--- config.mk ---
export PLATFORM = ihp-sg13g2
export DESIGN_NAME = data_mem_ctrl
export DESIGN_NICKNAME = d
export VERILOG_FILES = /design/src/rtl/mem_pkg.sv /design/src/rtl/lane_extract.sv /design/src/rtl/data_mem_ctrl.sv
export SDC_FILE = /design/constraint.sdc
export NUM_CORES = 1
export LEC_CHECK = 0
export BUFFER_PORTS_ARGS = -buffer_cell sg13g2_buf_2
export CORE_ASPECT_RATIO = 1.75
export CORE_MARGIN = 18
export CORE_UTILIZATION = 54
export CTS_BUF_LIST = sg13g2_buf_16
export DETAILED_ROUTE_END_ITERATION = 8
export HOLD_SLACK_MARGIN = 0.03
export PLACE_DENSITY_LB_ADDON = 0.08
export SYNTH_ARGS = -nofsm -noshare
export SYNTH_HDL_FRONTEND = slang
export SYNTH_SLANG_ARGS = --single-unit
--- constraint.sdc ---
create_clock -name clk -period 1.18 [get_ports clk]
set_input_delay 0.059 -clock clk [delete_from_list [all_inputs] [get_ports clk]]
set_output_delay 0.059 -clock clk [all_outputs]
set_load 0.05 [all_outputs]
--- src/rtl/mem_pkg.sv ---
// Shared encodings, FSM state type and request-decoding helpers for the data-memory controller.
package mem_pkg;

  localparam logic [2:0] SZ_BYTE = 3'b001;
  localparam logic [2:0] SZ_HALF = 3'b011;
  localparam logic [2:0] SZ_WORD = 3'b111;

  localparam int unsigned SM_UNSIGNED = 3;

  typedef enum logic [1:0] {
    StIdle,
    StLdWait,
    StRmwWait,
    StRmwWr
  } mem_state_e;

  // Any size code other than byte/half behaves as a full word.
  function automatic logic [2:0] norm_size(input logic [2:0] sz);
    return (sz == SZ_BYTE || sz == SZ_HALF) ? sz : SZ_WORD;
  endfunction

  function automatic logic is_misaligned(input logic [2:0] sz, input logic [1:0] off);
    return ((sz == SZ_HALF) && off[0]) || ((sz == SZ_WORD) && (off != 2'b00));
  endfunction

endpackage

--- src/rtl/lane_extract.sv ---
// Little-endian lane logic: extends a byte/half/word out of a memory word and merges store data
// into it at the same lane.
module lane_extract
  import mem_pkg::*;
(
  input  logic [31:0] word_i,
  input  logic [1:0]  offset_i,
  input  logic [2:0]  size_i,
  input  logic        unsigned_i,
  input  logic [31:0] store_data_i,
  output logic [31:0] ext_o,
  output logic [31:0] merged_o
);

  logic [7:0]  byte_sel;
  logic [15:0] half_sel;

  always_comb begin
    byte_sel = word_i[{offset_i, 3'b000} +: 8];
    half_sel = word_i[{offset_i[1], 4'b0000} +: 16];
    ext_o    = word_i;
    merged_o = store_data_i;
    unique case (size_i)
      SZ_BYTE: begin
        ext_o    = unsigned_i ? {24'h0, byte_sel} : {{24{byte_sel[7]}}, byte_sel};
        merged_o = word_i;
        merged_o[{offset_i, 3'b000} +: 8] = store_data_i[7:0];
      end
      SZ_HALF: begin
        ext_o    = unsigned_i ? {16'h0, half_sel} : {{16{half_sel[15]}}, half_sel};
        merged_o = word_i;
        merged_o[{offset_i[1], 4'b0000} +: 16] = store_data_i[15:0];
      end
      default: begin
        ext_o    = word_i;
        merged_o = store_data_i;
      end
    endcase
  end

endmodule

--- src/rtl/data_mem_ctrl.sv ---
// MEM-stage data-memory controller: loads with sub-word extension, single-cycle word stores and
// read-modify-write byte/half stores against a 1-cycle-latency synchronous SRAM.
module data_mem_ctrl
  import mem_pkg::*;
#(
  parameter int unsigned DEPTH_WORDS = 1024,
  parameter int unsigned AW          = $clog2(DEPTH_WORDS)
) (
  input  logic          clk,
  input  logic          rst_n,
  input  logic [31:0]   addr,
  input  logic [31:0]   wr_data,
  input  logic          memwrite,
  input  logic          memread,
  input  logic [3:0]    sign_mask,
  output logic [31:0]   rd_data,
  output logic          rd_valid,
  output logic          busy,
  output logic          misaligned,
  output logic          sram_en,
  output logic          sram_we,
  output logic [AW-1:0] sram_addr,
  output logic [31:0]   sram_wdata,
  input  logic [31:0]   sram_rdata
);

  mem_state_e state_q, state_d;

  logic [AW-1:0] waddr_q;
  logic [1:0]    off_q;
  logic [2:0]    size_q;
  logic          uns_q;
  logic [31:0]   wdata_q, merged_q, rd_data_q;
  logic          rd_valid_q, busy_q, mis_q;

  logic [2:0]  req_size;
  logic        req, req_mis, accept;
  logic [31:0] ext_val, merged_val;

  // Address bits above the SRAM window are ignored so accesses wrap.
  logic unused_addr;
  assign unused_addr = ^addr[31:AW+2];

  assign req_size = norm_size(sign_mask[2:0]);
  assign req_mis  = is_misaligned(req_size, addr[1:0]);
  assign req      = memwrite | memread;
  // Gate with rst_n so no SRAM strobe can leak out while reset is held.
  assign accept   = rst_n && (state_q == StIdle) && req && !req_mis;

  lane_extract u_lane_extract (
    .word_i       (sram_rdata),
    .offset_i     (off_q),
    .size_i       (size_q),
    .unsigned_i   (uns_q),
    .store_data_i (wdata_q),
    .ext_o        (ext_val),
    .merged_o     (merged_val)
  );

  always_comb begin
    state_d    = state_q;
    sram_en    = 1'b0;
    sram_we    = 1'b0;
    sram_addr  = waddr_q;
    sram_wdata = '0;
    unique case (state_q)
      StIdle: begin
        if (accept) begin
          sram_en   = 1'b1;
          sram_addr = addr[AW+1:2];
          if (memwrite && req_size == SZ_WORD) begin
            sram_we    = 1'b1;
            sram_wdata = wr_data;
          end else if (memwrite) begin
            state_d = StRmwWait;
          end else begin
            state_d = StLdWait;
          end
        end
      end
      StLdWait:  state_d = StIdle;
      StRmwWait: state_d = StRmwWr;
      StRmwWr: begin
        sram_en    = 1'b1;
        sram_we    = 1'b1;
        sram_wdata = merged_q;
        state_d    = StIdle;
      end
      default: state_d = StIdle;
    endcase
  end

  always_ff @(posedge clk or negedge rst_n) begin
    if (!rst_n) begin
      state_q    <= StIdle;
      waddr_q    <= '0;
      off_q      <= 2'b00;
      size_q     <= SZ_WORD;
      uns_q      <= 1'b0;
      wdata_q    <= '0;
      merged_q   <= '0;
      rd_data_q  <= '0;
      rd_valid_q <= 1'b0;
      busy_q     <= 1'b0;
      mis_q      <= 1'b0;
    end else begin
      state_q    <= state_d;
      busy_q     <= (state_d != StIdle);
      mis_q      <= (state_q == StIdle) && req && req_mis;
      rd_valid_q <= (state_q == StLdWait);
      if (accept) begin
        waddr_q <= addr[AW+1:2];
        off_q   <= addr[1:0];
        size_q  <= req_size;
        uns_q   <= sign_mask[SM_UNSIGNED];
        wdata_q <= wr_data;
      end
      if (state_q == StLdWait) rd_data_q <= ext_val;
      if (state_q == StRmwWait) merged_q <= merged_val;
    end
  end

  assign rd_data    = rd_data_q;
  assign rd_valid   = rd_valid_q;
  assign busy       = busy_q;
  assign misaligned = mis_q;

endmodule
[After elaboration in Yosys (flattened, before gate mapping)]
Cells that the tools add are included.
Storage, ports and cells
  bits in registers: 117
  latch bits: 0
  RAM bits: 0
  bits in read-only memories: 0
  bits of input ports: 104
  logic and storage cells: 65
  memories kept: 0
Operators by class
  add/subtract/negate cells: 2
  multiply operators: 0
  div/mod/pow operators: 0
  order comparisons: 0
  equality and inequality tests: 9
  shifts and indexed selects: 6
  muxes and demuxes: 21
  bitwise logic cells: 1
  reduce and logical (&&, ||, !) cells: 15
Operators by type and width (count)
  case mux 32 bit (2 select lines): 3
  two-way mux 32 bit: 4
  bitwise mux 32 bit: 2
  variable shift 16 x 7 -> 32 bit (first input constant): 1
  variable shift 8 x 7 -> 32 bit (first input constant): 1
  variable part select 16 x 7 -> 32 bit: 1
  variable part select 32 x 6 -> 16 bit: 1
  variable part select 32 x 6 -> 8 bit: 1
  variable part select 8 x 7 -> 32 bit: 1
  two-way mux 10 bit: 2
  negation 5 -> 7 bit: 2
  equality test 3 x 2 -> 1 bit (second input constant): 3
  logical AND 1 bit: 8
  equality test 3 x 1 -> 1 bit (second input constant): 2
  two-way mux 2 bit: 3
  case mux 2 bit (3 select lines): 1
  equality test 2 bit (second input constant): 2
  case mux 1 bit (2 select lines): 2
  nonzero test 2 bit: 2
  equality test 3 bit (second input constant): 1
  two-way mux 1 bit: 3
  two-way mux 3 bit: 1
  equality test 2 x 1 -> 1 bit (second input constant): 1
  logical NOT 2 bit: 1
  4 further kinds: 5

[Longest topological paths before layout]
  depth after elaboration: 11
  depth in mapped cells: 8

[By module]
A second synthesis with hierarchy kept.
Unflattened totals
  cell total of the unflattened synthesis: 610
  area total of the unflattened synthesis: 11427.5 um^2
By module, submodules not included
  data_mem_ctrl: instances 1, cells an instance 372, area each 9039.3 um^2, seq. area each 5682.7 um^2
  lane_extract: instances 1, cells an instance 238, area each 2388.1 um^2, seq. area each 0.0 um^2

[Worst setup path before layout]
OpenSTA, ideal clock, no wires.
  path kind: flip-flop to output port
  from: register state_q[0]
  to: output sram_wdata[10]
  arrival time: 1.234 ns
  required time: 1.121 ns
  slack: -0.113 ns
  stages on the path, launching flop included: 8
  cell sequence: dfrbpq_1 -> buf_8 -> nor2_2 -> nand3b_1 -> or4_1 -> buf_8 -> buf_16 -> o21ai_1
Between the ends
  longest elaborated chain between the ends: 6
  elaborated cells on any way between the ends: 7
  classes of those cells: eq/ne (1); mux (2); reduce/logical (4)
RTL lines
  start: declaration: RTL line data_mem_ctrl.sv:27  | mem_state_e state_q, state_d;
  start signal: assignment: RTL line data_mem_ctrl.sv:95  | state_q <= StIdle;
  start signal: assignment: RTL line data_mem_ctrl.sv:107  | state_q <= state_d;
  logical NOT 2 bit: RTL line data_mem_ctrl.sv:48, data_mem_ctrl.sv:66
  logical AND 1 bit (3 in a row): RTL line data_mem_ctrl.sv:48  | assign accept = rst_n && (state_q == StIdle) && req && !req_mis;
  two-way mux 32 bit: RTL line data_mem_ctrl.sv:68  | if (accept) begin
  case mux 32 bit (2 select lines) (*): RTL line data_mem_ctrl.sv:66  | unique case (state_q)
  end: declaration: RTL line data_mem_ctrl.sv:23  | output logic [31:0] sram_wdata,
Every way passes the cells marked *; elsewhere a longest branch is shown, timed or not.

[Worst setup path in the final report]
  from: register state_q[0]
  to: output sram_wdata[28]
Same word-level chain as after synthesis.

==> results.ini <==
[setup_path]
crit_path_end_kind = output pin
crit_fanout = 8
worst_setup_path_start_kind = register
required_ns = 1.12
critPathArrivalTime_ns = 1.49
crit_type = register to output pin

[flow_run]
cap_violations = 0

[layout]
antenna_cells = 0
fin_nets = 1160
instances_no_fill = 1066
drive_above_1_share = 0.284
area_growth_pct = 52.6
fin_area_mm2 = 0.0180
mostFrequentLayoutCells = 144 x buf_2, 113 x dfrbpq_1, 97 x buf_1
final_common_cell = buf_2

[yosys]
synth_comb_area_leader = compound AO/OA/AOI/OAI gates
syn_area_mm2 = 0.0118
yosys_warnings = 1
postSynthCellCount = 687
synth_xor_area_frac = 0
synth_fp_nets = 791
synth-seq-cells = 116
synth.distinct_cells = 27
synth_top_area_frac = 0.481
ys_seq_area_frac = 0.481
synth_compound_area_frac = 0.180
synth_top_area_cell = dfrbpq_1
avgSynthCellArea_um2 = 17.2
synth-simple-area-share = 0.119
synth_area_leaders = dfrbpq_1 48%, mux2_1 12%, a221oi_1 7.6%, nand2_1 5.2%, o21ai_1 4.1%
synth_flop_cell = dfrbpq_1
synth_mux_area_frac = 0.121

[floorplan]
die_h_um = 232
initial_core_util = 0.550
fp.dieW_um = 148
n_tap_cell = 0
core_area_mm2 = 0.0215
rows = 51
die_area_mm2 = 0.0342
boundaryPins = 183

[power_and_ir_drop]
seqPwrFrac = 0.384
p_per_area_mw_per_mm2 = 1100
p_sw_mw = 5.02
pwr-share-comb = 0.208
p_int_mw = 14.8
ir_drop_v = 0.0134
p_clk_frac = 0.408
swShare = 0.254
leakage_nw = 439

[clock_tree]
clockBufferDepth = 3
numClockSinks = 116
clkTransAtPathRegs_ns = 0.02
cts_tree = done
cts_root_buf = buf_16
cts-htree-levels = 5
cts_made_buffers = 49
clock_latency_ns = 0.29

[placed_design]
port_buffers = 162
dp_hpwl_um = 24800
dpl.cell_count = 915
place_area_mm2 = 0.0138
place.gp.congestion = 0.571

[global_route]
grt_pass1_vias = 6711
grt_pass1_wl_um = 52100
grt_start_max_net_pins = 17
overflow = 0
antenna_found_initial = 0
grt_use_total = 0.139

[min_path]
hp-class = input pin to register

[routing]
drc = 0
vias_per_cell = 6.79
first_pass_iters = 4
routed_wl_um = 37400
vias = 7241
wl_per_cell_um = 35.1
antenna_left = 0
first_iter_violations = 675

[sta]
rsz0062_at_grt = yes
setup_viol = 77
fmax_mhz = 644
tightest_slew_ns = 0.269
maxSlewViolCount = 0
finClkSkew_ns = 0.0129
drv_fanout = 1
fin_crit_sh = 1.32
period_needed_ns = 1.55
max_slew_margin = 0.893
fin_ws_ns = -0.374
hold_viol = 0

[status]
outcome = finished, violations left
violations = fanout limit, setup timing

[through the flow]
stage / hold WS [ns] / setup WS [ns] / util / TNS (ns) / power [mW]
after floorplan: 0.156 / -0.113 / - / -3.42 / 9.85
after global placement: 0.252 / 0.00168 / 0.641 / 0 / 11.1
after detailed placement: 0.253 / -0.0282 / 0.641 / -0.242 / 11.2
after CTS: 0.0323 / -0.250 / 0.816 / -8.71 / 19.5
after global routing: 0.0393 / -0.446 / 0.839 / -22.81 / 20.4
final: 0.0585 / -0.374 / 0.839 / -17.85 / 19.8
[worst max-delay path: stages, from the launching register on]
cell	delay, ns
dfrbpq_2	0.18
nor2_2	0.08
nand3b_1	0.13
or4_1	0.22
buf_8	0.12
buf_8	0.09
o21ai_1	0.19
buf_4	0.20
[power groups by stage]
stage	Combinational (mW)	Sequential (mW)	Clock, mW
global placement	3.53	7.55	0
CTS	3.94	7.57	8.01
detailed placement	3.58	7.59	0
floorplan	1.74	8.12	0
finish	4.11	7.62	8.09
global route	4.38	7.69	8.29
[worst paths after layout]
| kind | start | end | slack, ns | cells after the start |
|---|---|---|---|---|
| max in group asynchronous | rst_n | merged_q[22] | 0.35 | 5 |
| hold / removal | memread | misaligned | 0.06 | 4 |
| min in group asynchronous | rst_n | rd_data[27] | 0.16 | 2 |
| hold reg to reg | rd_data[1] | rd_data[1] | 0.28 | 2 |
| setup reg to reg | state_q[0] | wdata_q[23] | -0.29 | 13 |
| setup / recovery | state_q[0] | sram_wdata[28] | -0.37 | 7 |
[cells by family (layout without fill, tap and decap cells)]
family / Yosys count / in the layout
multiplexers: 79 / 79
AND/OR/NAND/NOR: 175 / 175
AO/OA/AOI/OAI: 190 / 190
flip-flops: 116 / 116
buffers and inverters: 127 / 506
[synth_stat cells, types with 8 or more instances]
| master | number |
|---|---|
| a21oi_1 | 45 |
| a221oi_1 | 62 |
| a22oi_1 | 27 |
| buf_1 | 27 |
| buf_2 | 18 |
| buf_4 | 8 |
| buf_8 | 9 |
| dfrbpq_1 | 116 |
| inv_1 | 61 |
| mux2_1 | 79 |
| nand2_1 | 85 |
| nand2b_1 | 28 |
| nand3_1 | 19 |
| nor2_1 | 28 |
| o21ai_1 | 53 |
[flip-flops by register name, indices dropped and copies added, names as in the netlist, 2 cells and up]
| register | count |
|---|---|
| size_q | 2 |
| merged_q | 32 |
| state_q | 2 |
| off_q | 2 |
| wdata_q | 32 |
| rd_data | 32 |
| waddr_q | 10 |
[what timing repair did]
| action | CTS | global route |
|---|---|---|
| hold buffers | 53 | 1 |
| resized for setup | 78 | 45 |
| pin swaps | 7 | 9 |
| setup buffers | 18 | 34 |
| endpoints found under the hold margin | 54 | 1 |
| gates cloned | 0 | 0 |
| endpoints found under the setup margin | 58 | 107 |
[layout make-up]
cell class	instances	area [um2]
clock buffer	49	2220
clock inverter	12	65.3
fill	690	3460
timing repair buffer	383	4700
inverter	62	341
sequential	116	5690
multi-input combinational	444	4990
[metal layers]
layer / vias up / global-route usage / wire length (um)
Metal5: - / 0 / 0
Metal4: 0 / 0.0107 / 3800
Metal3: 492 / 0.184 / 14300
Metal2: 3473 / 0.383 / 19300
Metal1: 3276 / - / -
(Power assumes the default switching activity.)
